--- config.mk ---
export PLATFORM = ihp-sg13g2
export DESIGN_NAME = error_event_logger
export DESIGN_NICKNAME = d
export VERILOG_FILES = /design/src/rtl/err_code_pkg.sv /design/src/rtl/err_event_fifo.sv /design/src/rtl/error_event_logger.sv
export SDC_FILE = /design/constraint.sdc
export NUM_CORES = 1
export LEC_CHECK = 0
export BUFFER_PORTS_ARGS = -buffer_cell sg13g2_buf_4
export CAP_MARGIN = 20
export CORE_MARGIN = 30
export CORE_UTILIZATION = 60
export CTS_BUF_LIST = sg13g2_buf_2 sg13g2_buf_4 sg13g2_buf_8
export CTS_CLUSTER_SIZE = 7
export DETAILED_ROUTE_END_ITERATION = 12
export PLACE_DENSITY = 0.81
export SLEW_MARGIN = 20
export SYNTH_ARGS = -nofsm -noshare
export SYNTH_HDL_FRONTEND = slang
export SYNTH_SLANG_ARGS = --single-unit
--- constraint.sdc ---
create_clock -name clk -period 2.6 [get_ports clk]
set_input_delay 0.13 -clock clk [delete_from_list [all_inputs] [get_ports clk]]
set_output_delay 0.13 -clock clk [all_outputs]
set_load 0.05 [all_outputs]
--- src/rtl/err_code_pkg.sv ---
// Shared types for the error event logger: error codes, opcodes, the logged
// event record and the burst FSM states.
// Optional feature macro: ERR_LOG_TIMESTAMP_EN. When it is defined, each event
// record carries a 16-bit capture timestamp.
package err_code_pkg;

    typedef enum logic [3:0] {
        NONE         = 4'h0,
        DIVIDE_ZERO  = 4'h1,
        OVERFLOW     = 4'h2,
        UNDERFLOW    = 4'h3,
        INVALID_OP   = 4'h4,
        OUT_OF_RANGE = 4'h5,
        TIMEOUT      = 4'h6,
        UNKNOWN      = 4'hF
    } error_code_e;

    localparam logic [2:0] OP_ADD  = 3'd0;
    localparam logic [2:0] OP_SUB  = 3'd1;
    localparam logic [2:0] OP_MUL  = 3'd2;
    localparam logic [2:0] OP_DIV  = 3'd3;
    localparam logic [2:0] OP_SQRT = 3'd5;

    // One logged event. Codes outside the enum (7..E) are stored unchanged.
    typedef struct packed {
        error_code_e code;
        logic [2:0]  operation;
        logic [7:0]  result;
`ifdef ERR_LOG_TIMESTAMP_EN
        logic [15:0] timestamp;
`endif
    } err_event_t;

    typedef enum logic [1:0] {
        MONITOR = 2'd0,
        STREAK  = 2'd1,
        ALARM   = 2'd2
    } burst_state_e;

endpackage

--- src/rtl/err_event_fifo.sv ---
// First-word-fall-through FIFO of err_event_t records.
// Pointers are one bit wider than the address so full and empty can be told
// apart when the address bits match. The head is presented combinationally
// and forced to zero while the FIFO is empty.
// Optional feature macro: ERR_LOG_TIMESTAMP_EN (changes the record width only).
module err_event_fifo
    import err_code_pkg::*;
#(
    parameter int DEPTH = 8
) (
    input  logic                   clk,
    input  logic                   reset,
    input  logic                   push,
    input  logic                   pop,
    input  err_event_t             wr_data,
    output err_event_t             rd_data,
    output logic                   full,
    output logic                   empty,
    output logic [$clog2(DEPTH):0] count
);

    localparam int AW = $clog2(DEPTH);

    err_event_t    mem_q [DEPTH];
    logic [AW:0]   wr_ptr_q;
    logic [AW:0]   rd_ptr_q;
    logic          push_ok;
    logic          pop_ok;

    assign empty = (wr_ptr_q == rd_ptr_q);
    assign full  = (wr_ptr_q[AW] != rd_ptr_q[AW]) &&
                   (wr_ptr_q[AW-1:0] == rd_ptr_q[AW-1:0]);
    assign count = wr_ptr_q - rd_ptr_q;

    // A push into a full FIFO is only accepted when a pop frees the slot
    // in the same cycle; popping an empty FIFO is ignored.
    assign pop_ok  = pop && !empty;
    assign push_ok = push && (!full || pop_ok);

    assign rd_data = empty ? '0 : mem_q[rd_ptr_q[AW-1:0]];

    // Storage write; no reset so the array can map onto distributed RAM.
    always_ff @(posedge clk) begin
        if (push_ok) begin
            mem_q[wr_ptr_q[AW-1:0]] <= wr_data;
        end
    end

    // Pointer update.
    always_ff @(posedge clk) begin
        if (reset) begin
            wr_ptr_q <= '0;
            rd_ptr_q <= '0;
        end else begin
            if (push_ok) begin
                wr_ptr_q <= wr_ptr_q + 1'b1;
            end
            if (pop_ok) begin
                rd_ptr_q <= rd_ptr_q + 1'b1;
            end
        end
    end

endmodule

--- src/rtl/error_event_logger.sv ---
// Error event logger: captures every failing result into an FWFT event FIFO,
// keeps 16 saturating per-code counters, and raises a sticky alarm when one
// non-zero code repeats BURST_LEN times in a row (idle cycles do not break a
// streak).
// Optional feature macro: ERR_LOG_TIMESTAMP_EN. Defined: a free-running 16-bit
// cycle counter is stored with each event. Undefined: no counter, no storage,
// rd_timestamp is tied to 0.
module error_event_logger
    import err_code_pkg::*;
#(
    parameter int FIFO_DEPTH = 8,
    parameter int BURST_LEN  = 4,
    parameter int CNT_WIDTH  = 8
) (
    input  logic                        clk,
    input  logic                        reset,
    input  logic                        in_valid,
    input  logic [2:0]                  in_operation,
    input  logic [3:0]                  in_error_code,
    input  logic [7:0]                  in_result,
    input  logic                        rd_en,
    output logic                        rd_valid,
    output logic [3:0]                  rd_error_code,
    output logic [2:0]                  rd_operation,
    output logic [7:0]                  rd_result,
    output logic [15:0]                 rd_timestamp,
    output logic [$clog2(FIFO_DEPTH):0] fifo_count,
    output logic                        overflow,
    input  logic [3:0]                  cnt_sel,
    output logic [CNT_WIDTH-1:0]        cnt_value,
    input  logic                        clear,
    output logic                        alarm
);

    localparam int SW = $clog2(BURST_LEN + 1);

    logic                  push_req;
    logic                  pop_req;
    logic                  fifo_full;
    logic                  fifo_empty;
    err_event_t            wr_event;
    err_event_t            head_event;

    logic                  overflow_q;
    logic [CNT_WIDTH-1:0]  cnt_value_q;
    logic [15:0][CNT_WIDTH-1:0] cnt_q;
    logic [15:0][CNT_WIDTH-1:0] cnt_d;

    burst_state_e          state_q;
    logic [3:0]            streak_code_q;
    logic [SW-1:0]         streak_cnt_q;
    logic                  alarm_q;

    assign push_req = in_valid && (in_error_code != 4'd0);
    assign pop_req  = rd_en && !fifo_empty;

`ifdef ERR_LOG_TIMESTAMP_EN
    logic [15:0] timestamp_q;

    // Free-running capture clock; wraps naturally and ignores clear.
    always_ff @(posedge clk) begin
        if (reset) begin
            timestamp_q <= '0;
        end else begin
            timestamp_q <= timestamp_q + 16'd1;
        end
    end
`endif

    // Assemble the record written into the FIFO.
    always_comb begin
        wr_event           = '0;
        wr_event.code      = error_code_e'(in_error_code);
        wr_event.operation = in_operation;
        wr_event.result    = in_result;
`ifdef ERR_LOG_TIMESTAMP_EN
        wr_event.timestamp = timestamp_q;
`endif
    end

    err_event_fifo #(
        .DEPTH (FIFO_DEPTH)
    ) u_fifo (
        .clk     (clk),
        .reset   (reset),
        .push    (push_req),
        .pop     (pop_req),
        .wr_data (wr_event),
        .rd_data (head_event),
        .full    (fifo_full),
        .empty   (fifo_empty),
        .count   (fifo_count)
    );

    assign rd_valid      = !fifo_empty;
    assign rd_error_code = head_event.code;
    assign rd_operation  = head_event.operation;
    assign rd_result     = head_event.result;
`ifdef ERR_LOG_TIMESTAMP_EN
    assign rd_timestamp  = head_event.timestamp;
`else
    assign rd_timestamp  = 16'h0000;
`endif

    // Sticky drop flag: full, pushing, and nothing leaving this cycle.
    always_ff @(posedge clk) begin
        if (reset || clear) begin
            overflow_q <= 1'b0;
        end else if (push_req && fifo_full && !pop_req) begin
            overflow_q <= 1'b1;
        end
    end

    assign overflow = overflow_q;

    // Per-code next value: clear wins, otherwise saturating increment.
    for (genvar gi = 0; gi < 16; gi++) begin : g_cnt
        assign cnt_d[gi] = clear ? '0 :
                           (in_valid && (in_error_code == 4'(gi)) && (cnt_q[gi] != '1))
                               ? cnt_q[gi] + 1'b1 : cnt_q[gi];
    end

    // Counter bank register.
    always_ff @(posedge clk) begin
        if (reset) begin
            cnt_q <= '0;
        end else begin
            cnt_q <= cnt_d;
        end
    end

    // Registered counter read port, one cycle behind cnt_sel.
    always_ff @(posedge clk) begin
        if (reset) begin
            cnt_value_q <= '0;
        end else begin
            cnt_value_q <= cnt_q[cnt_sel];
        end
    end

    assign cnt_value = cnt_value_q;

    // Burst detector with registered alarm output.
    always_ff @(posedge clk) begin
        if (reset || clear) begin
            state_q       <= MONITOR;
            streak_code_q <= '0;
            streak_cnt_q  <= '0;
            alarm_q       <= 1'b0;
        end else begin
            case (state_q)
                MONITOR: begin
                    if (in_valid && in_error_code != 4'd0) begin
                        state_q       <= STREAK;
                        streak_code_q <= in_error_code;
                        streak_cnt_q  <= SW'(1);
                    end
                end
                STREAK: begin
                    if (in_valid) begin
                        if (in_error_code == 4'd0) begin
                            state_q      <= MONITOR;
                            streak_cnt_q <= '0;
                        end else if (in_error_code == streak_code_q) begin
                            streak_cnt_q <= streak_cnt_q + 1'b1;
                            if ((streak_cnt_q + 1'b1) == SW'(BURST_LEN)) begin
                                state_q <= ALARM;
                                alarm_q <= 1'b1;
                            end
                        end else begin
                            streak_code_q <= in_error_code;
                            streak_cnt_q  <= SW'(1);
                        end
                    end
                end
                ALARM: begin
                    alarm_q <= 1'b1;
                end
                default: begin
                    state_q <= MONITOR;
                end
            endcase
        end
    end

    assign alarm = alarm_q;

endmodule
==> impl_metrics.ini, run 1 <==
[finish]
fill_cells = 1922
drive_gt1_frac = 0.0944
stdcell_count = 1632
antenna_cells = 0
final_nets = 1657
syn_to_final_growth_pct = 12.8

[synthesis]
netlist_area_um2 = 26500
yosys_warnings = 1
ys_ff_latch = 278
synth_cell_types = 36
yosysTopAreaCell = dfrbpq_1
ys_seq_area_frac = 0.513
syn-mean-instance-area_um2 = 20.4
synth.area.top_cells = dfrbpq_1, mux4_1, mux2_1
netlist_instances = 1302
synth_top_area_frac = 0.513

[clock_tree]
cts_made_buffers = 49
clk_latency_ns = 0.28
clk_pin_slew_ns = 0.03
clk_path_buf_depth = 3
cts_tree = built
clock-sinks = 278
h-tree-depth = 3
cts_root_buf = buf_8
postCtsSetupBuffers = 0

[placed_design]
gp_congestion = 0.507
portBuffers = 53
post-place-cells = 1581
dp_hpwl_um = 34300

[die]
die_w_um = 270
placementRows = 55
nWellTaps = 0
core_area_um2 = 43600
initial_utilization = 0.608
die_y_um = 270
ios = 70
dieArea_um2 = 73000

[detailed_routing]
first_iter_violations = 642
vias = 9765
ant_nets = 0
vias_per_cell = 5.98
firstDrtPassIters = 5
wl_per_cell_um = 27.1
drt-total-wl_um = 44200
drc_errors = 0

[setup_path]
r2r-end = u_fifo.mem_q[5][1]
r2r-start = u_fifo.wr_ptr_q[2]
cp-end-kind = flop
rrSetupSlack_ns = 0.53
r2r_cells = 7
cp_max_fo = 8
worstPathRequired_ns = 2.76
cp-start-kind = flop
cp_data_arrival_time_ns = 2.22
critPathKind = reg -> reg

[timing]
layout_min_cycle_time_ns = 2.07
slew_viol_final = 0
finalSetupViolCount = 0
slew_headroom = 0.769
grt_setup_unrepaired = false
drv_fanout = 0
fmax_ghz = 0.484
hold_violations = 0
worst_pin_slew_ns = 0.580
fin_setup_tns_ns = 0
period_share = 0.794
clock_skew_ns = 0.00602

[min_path]
hold_end = streak_code_q[2]
hold_path_class = in -> reg
min_path_cells = 3
min_from = in_error_code[2]

[outcome]
status = completed

[grt]
grt_pass1_wl_um = 68800
grt_start_max_net_pins = 9
antenna_found_initial = 0
gr-usage-all-layers = 0.0788
grt_remaining_overflow = 0
grt_pass1_vias = 10100

[power]
peakVddDrop_uv = 9640
powerDensity_nw_per_um2 = 342
p_leak_nw = 1030

[flow_run]
max_cap_viol_count = 0
synthesized netlist by cell type (all sizes together):
master,n
and2,41
or3,9
nand3,59
nor2,120
buf,135
tielo,1
inv,33
nor4,17
tiehi,1
nand4,34
nand2,72
o21ai,23
nor2b,20
or4,1
xnor2,25
a22oi,1
and3,11
a21o,3
mux2,130
nand3b,7
dfrbpq,278
or2,3
a21oi,65
nand2b,25
and4,18
nor3,39
xor2,61
mux4,70
how the worst max path moves through the flow:
| stage | start | to | slack (ns) | cells after the start |
|---|---|---|---|---|
| after floorplan | u_fifo.wr_ptr_q[2] | u_fifo.mem_q[5][11] | 1.11 | 9 |
| after global placement | u_fifo.wr_ptr_q[2] | u_fifo.mem_q[5][9] | 0.60 | 7 |
| after detailed placement | u_fifo.wr_ptr_q[2] | u_fifo.mem_q[6][7] | 0.52 | 7 |
| after CTS | u_fifo.wr_ptr_q[2] | u_fifo.mem_q[6][7] | 0.54 | 7 |
| after global routing | u_fifo.wr_ptr_q[2] | u_fifo.mem_q[6][7] | 0.35 | 7 |
| final | u_fifo.wr_ptr_q[2] | u_fifo.mem_q[5][1] | 0.53 | 7 |
stage by stage:
step	hold WS, ns	worst slack, ns	util	power [mW]	area [µm²]
after floorplan	0.275	1.11	-	7.49	28600
after global placement	0.289	0.600	0.659	7.81	28800
after detailed placement	0.291	0.522	0.659	7.85	28800
after CTS	0.0406	0.535	0.686	10.3	29900
after global routing	0.0305	0.352	0.686	10.6	29900
final	0.0574	0.534	0.686	10.2	29900
worst max-delay path, cell delays in order, from the launching register on:
cell and delay (ns):
dfrbpq_1 0.29, xnor2_1 0.16, and3_1 0.16, a21o_1 0.18, buf_1 0.17, nor4_2 0.48
buf_2 0.29, mux2_2 0.21
registers in the layout, summed over array words and instances, names as in the netlist, named ones only:
| register | flops |
|---|---|
| cnt_q | 128 |
| u_fifo.mem_q | 120 |
| cnt_value | 8 |
| streak_code_q | 4 |
| u_fifo.rd_ptr_q | 4 |
| u_fifo.wr_ptr_q | 4 |
| streak_cnt_q | 3 |
| state_q | 2 |
| alarm | 1 |
| overflow | 1 |
final cells by class:
| type | instances | area (µm²) | share of cell area |
|---|---|---|---|
| Clock buffer | 49 | 1160 | 0.0386 |
| Clock inverter | 1 | 7.26 | 0.000242 |
| Inverter | 33 | 181 | 0.00606 |
| Multi-Input combinational cell | 854 | 11500 | 0.385 |
| Sequential cell | 278 | 13600 | 0.455 |
| Tie cell | 294 | 2130 | 0.0713 |
| Timing Repair Buffer | 123 | 1300 | 0.0435 |
power by group:
part	switching (mW)	total, mW	internal [mW]
clock	1.06	2.45	1.39
combinational	0.655	1.30	0.644
sequential	0.170	6.49	6.32
total	1.89	10.2	8.36
timing repair:
action / 4_1_cts / 5_1_grt
endpoints found under the hold margin: 4 / 0
gates resized for setup: 0 / 0
hold buffers: 1 / 0
cell families (layout without fill, tap and decap cells):
family                 Yosys count  after routing  synth area share
AO/OA/AOI/OAI                   92             92            0.0319
XOR/XNOR                        86             86            0.0471
buffers and inverters          168            206            0.0513
flip-flops                     278            278             0.513
multiplexers                   200            200             0.192
other                            2            294          0.000547
AND/OR/NAND/NOR                476            476             0.164
cell usage in the layout, fill, tap and decap left out:
master           n
dfrbpq_1       278
tiehi          278
nor2_1         120
mux2_1          95
nand2_1         72
mux4_1          70
a21oi_1         65
buf_1           63
xor2_1          61
nand3_1         59
buf_4           54
buf_8           49
and2_1          41
nor3_1          37
mux2_2          35
nand4_1         34
inv_1           32
xnor2_1         25
nand2b_1        25
o21ai_1         23
nor2b_1         20
and4_1          17
tielo           16
and3_1          11
nor4_1          11
or3_1            9
nand3b_1         7
nor4_2           6
buf_2            5
a21o_1           3
or2_1            3
inv_2            2
nor3_2           2
and4_2           1
or4_1            1
a22oi_1          1
dlygate4sd3_1    1
routing by layer:
| metal | track usage | routed length, µm | vias up |
|---|---|---|---|
| Metal5 | 0 | 3 | - |
| Metal3 | 0.114 | 17900 | 165 |
| Metal2 | 0.210 | 25200 | 4404 |
| Metal1 | - | - | 5194 |
| Metal4 | 0.000651 | 1070 | 2 |
No activity file was read; power rests on OpenSTA's default activity.
==> run 2, diff against run 1 <==
clock period = 2.05 ns   (was 2.6 ns; I/O delays follow)
==> impl_metrics.ini, run 2 (synthesis results as in run 1) <==
[grt]
gr-usage-all-layers = 0.0808
grt_pass1_vias = 10200
antenna_found_initial = 0
grt_pass1_wl_um = 70200
grt_remaining_overflow = 0
grt_start_max_net_pins = 9

[timing]
slew_headroom = 0.791
grt_setup_unrepaired = false
layout_min_cycle_time_ns = 1.75
fin_setup_tns_ns = 0
slew_viol_final = 0
fmax_ghz = 0.571
finalSetupViolCount = 0
period_share = 0.854
whs_ns = 0.0232
fin_ws_ns = 0.299
worst_pin_slew_ns = 0.525
hold_violations = 0
drv_fanout = 0
clock_skew_ns = 0.00654

[finish]
fin_util = 0.690
final_nets = 1672
fill_cells = 1947
largest_register_ffs = 128
syn_to_final_growth_pct = 13.4
final_cell_mix = dfrbpq_1, tiehi, nor2_1
antenna_cells = 0
drive_gt1_frac = 0.0984
final_cell_area_um2 = 30100
stdcell_count = 1647
top_register = cnt_q

[die]
core_area_um2 = 43600
initial_utilization = 0.608
ios = 70
dieArea_um2 = 73000
die_w_um = 270
nWellTaps = 0
placementRows = 55
die_y_um = 270

[detailed_routing]
wl_per_cell_um = 27.4
vias = 9919
firstDrtPassIters = 4
vias_per_cell = 6.02
drt-total-wl_um = 45100
first_iter_violations = 565
drc_errors = 0
ant_nets = 0

[power]
power.switching_mw = 2.40
power_frac_comb = 0.128
p_int_mw = 10.6
peakVddDrop_uv = 10700
p_clk_frac = 0.239
seqPwrFrac = 0.633
p_leak_nw = 1010
p_sw_frac = 0.185
powerDensity_nw_per_um2 = 432
finalPower_mw = 13.0

[min_path]
hold_path_class = in -> reg

[clock_tree]
cts_tree = built
h-tree-depth = 3
clk_latency_ns = 0.29
cts_root_buf = buf_8
clk_pin_slew_ns = 0.03
clk_path_buf_depth = 3
cts_made_buffers = 49
clock-sinks = 278

[flow_run]
max_cap_viol_count = 0

[placed_design]
post-place-cells = 1596
gp_congestion = 0.509
post_dp_cell_area_um2 = 28900
dp_hpwl_um = 35000
portBuffers = 53
pre_cts_slack_ns = 0.307

[outcome]
status = completed

[setup_path]
worstPathRequired_ns = 2.21
critPathKind = reg -> reg
cp_max_fo = 8
cp-start-kind = flop
cp-end-kind = flop
cp_data_arrival_time_ns = 1.91
==> run 2: power by group through the flow <==
| stage | Sequential [mW] | Clock, mW | Combinational [mW] |
|---|---|---|---|
| finish | 8.23 | 3.11 | 1.67 |
| global route | 8.27 | 3.34 | 1.79 |
| CTS | 8.24 | 3.14 | 1.67 |
| detailed placement | 8.30 | 0 | 1.66 |
| global placement | 8.28 | 0 | 1.63 |
| floorplan | 8.19 | 0 | 1.30 |
==> run 2: what timing repair did <==
item                      4_1_cts  5_1_grt
setup buffers                   0        0
hold buffers                    1        0
hold endpoints to repair        6        0
gates resized for setup         0        0
==> run 2: path summary, 6_finish.rpt <==
check	slack [ns]	startpoint	to	cells past startpoint
setup reg to reg	0.30	u_fifo.rd_ptr_q[2]	u_fifo.mem_q[6][1]	7
hold / removal	0.02	in_error_code[2]	streak_code_q[2]	3
hold reg to reg	0.29	alarm	alarm	2
setup / recovery	0.30	u_fifo.rd_ptr_q[2]	u_fifo.mem_q[6][1]	7
==> run 2: critical path, stage by stage, from the launching register on <==
cell      delay, ns
dfrbpq_1       0.22
xnor2_1        0.16
and3_1         0.16
a21o_1         0.22
buf_1          0.13
nor4_2         0.28
buf_2          0.26
mux2_2         0.21
==> run 2: layout make-up <==
type                            count  area, µm²  area share
Clock buffer                       49       1160      0.0384
Clock inverter                      1       7.26    0.000241
Inverter                           33        181     0.00603
Multi-Input combinational cell    854      11500       0.383
Sequential cell                   278      13600       0.453
Tie cell                          294       2130      0.0709
Timing Repair Buffer              138       1460      0.0487
==> run 2: routing by layer <==
layer	track usage	routed length (µm)
Metal5	0	6
Metal4	0.00166	1400
Metal3	0.116	18200
Metal2	0.216	25600
==> run 3, diff against run 2 <==
CELL_PAD_IN_SITES_DETAIL_PLACEMENT = 1   (was unset)
CELL_PAD_IN_SITES_GLOBAL_PLACEMENT = 1   (was unset)
CORE_UTILIZATION = 52   (was 60)
PLACE_DENSITY = unset   (was 0.81)
PLACE_DENSITY_LB_ADDON = 0.1   (was unset)
==> impl_metrics.ini, run 3 (synthesis results as in run 1) <==
[setup_path]
crit_chain = xnor2_1, and3_1, a21o_1, buf_1, nor4_2, buf_1, mux2_2
cp_common_cell = buf_1
cp_max_fo = 8
crit_buf_inv = 2
cp-end-kind = flop
critPathKind = reg -> reg
cp-start-kind = flop
slowest_stage = dfrbpq_1
r2r_cells = 7
rrSetupSlack_ns = 0.23
cp_data_arrival_time_ns = 1.98
cpPeakStageDelay_ns = 0.29
worstPathRequired_ns = 2.21
cp_top_family = buffers and inverters
cp.depth = 7

[grt]
antenna_found_initial = 0
grt_start_max_net_pins = 9
grt_pass1_wl_um = 75600
grt_pass1_vias = 10400
gr-usage-all-layers = 0.0782
grt_remaining_overflow = 0

[power]
power_frac_comb = 0.129
power.switching_mw = 2.46
p_sw_frac = 0.188
powerDensity_nw_per_um2 = 434
peakVddDrop_uv = 5790
seqPwrFrac = 0.629
p_clk_frac = 0.242
p_leak_nw = 1270
p_int_mw = 10.6

[placed_design]
dp_hpwl_um = 38400
gp_congestion = 0.472
portBuffers = 53
post_dp_cell_area_um2 = 28900
post-place-cells = 1597

[detailed_routing]
drc_errors = 0
dr_wl_metal4_um = 615
metal2_length_um = 29700
firstDrtPassIters = 5
wl_per_cell_um = 29.7
first_iter_violations = 416
wl_metal3_um = 18700
vias_per_cell = 5.95
ant_nets = 0
drt-total-wl_um = 49000
vias = 9817

[finish]
top_register = cnt_q
fill_cells = 3044
final_cell_mix = dfrbpq_1, tiehi, nor2_1
drive_gt1_frac = 0.0946
fin_util = 0.598
antenna_cells = 0
syn_to_final_growth_pct = 13.4
stdcell_count = 1649
final_cell_area_um2 = 30100
largest_register_ffs = 128
final_nets = 1674

[timing]
grt_setup_unrepaired = false
clock_skew_ns = 0.0105
finalSetupViolCount = 0
worst_pin_slew_ns = 0.529
fmax_ghz = 0.549
slew_headroom = 0.789
hold_violations = 0
fin_setup_tns_ns = 0
period_share = 0.888
drv_fanout = 0
whs_ns = 0.0275
layout_min_cycle_time_ns = 1.82
slew_viol_final = 0

[outcome]
status = completed

[clock_tree]
cts_root_buf = buf_8
cts_tree = built
postCtsSetupBuffers = 0
cts_made_buffers = 49
clock-sinks = 278
clk_pin_slew_ns = 0.03
clk_latency_ns = 0.29
clk_path_buf_depth = 3
h-tree-depth = 3

[die]
initial_utilization = 0.527
nWellTaps = 0
dieArea_um2 = 81700
ios = 70
placementRows = 59
die_y_um = 286
die_w_um = 286
core_area_um2 = 50300

[min_path]
min_path_cells = 3
hold_path_class = in -> reg

[flow_run]
max_cap_viol_count = 0
## run 3: cell count changes in the layout (fill, tap and decap cells not counted)
cell           change
buf_1              +7
buf_2              -6
buf_4              +2
buf_8              -2
dlygate4sd3_1      +1
## run 3: repair_timing
action                                  4_1_cts  5_1_grt
resized for setup                             0        0
hold buffers                                  1        1
endpoints found under the hold margin         4        2
endpoints found under the setup margin        0        0
## run 3: worst paths after layout
kind                      startpoint                 end
setup / recovery  u_fifo.wr_ptr_q[2]  u_fifo.mem_q[4][8]
hold / removal      in_error_code[2]    streak_code_q[2]
setup reg to reg  u_fifo.wr_ptr_q[2]  u_fifo.mem_q[4][8]
hold reg to reg             overflow            overflow
## run 3: final cells by class
class | instances | area (µm²) | area share
Sequential cell | 278 | 13600 | 0.453
Clock inverter | 1 | 7.26 | 0.000241
Multi-Input combinational cell | 854 | 11500 | 0.383
Timing Repair Buffer | 140 | 1460 | 0.0485
Inverter | 33 | 181 | 0.00603
Tie cell | 294 | 2130 | 0.0709
Clock buffer | 49 | 1160 | 0.0384
## run 3: worst min-delay path, stage by stage
cell and delay (ns):
buf_4 0.08, nand2_1 0.04, a21oi_1 0.05
## run 3: layer usage
layer,share of wire,GRT usage,vias up
Metal5,0,0,-
Metal4,0.013,0,0
Metal3,0.38,0.108,95
Metal2,0.61,0.217,4489
Metal1,-,-,5233
## run 3: power groups by stage
stage	Combinational [mW]	Sequential (mW)	Clock [mW]
after CTS	1.70	8.22	3.20
final	1.69	8.22	3.16
after detailed placement	1.69	8.29	0
after global placement	1.67	8.28	0
after floorplan	1.30	8.19	0
after global routing	1.83	8.25	3.40
## run 3: through the flow
| stage | setup WS, ns | power [mW] |
|---|---|---|
| 4_1_cts | 0.216 | 13.1 |
| 6_report | 0.229 | 13.1 |
| 2_1_floorplan | 0.557 | 9.49 |
| 3_3_place_gp | 0.348 | 9.94 |
| 3_5_place_dp | 0.220 | 9.98 |
| 5_1_grt | 0.102 | 13.5 |
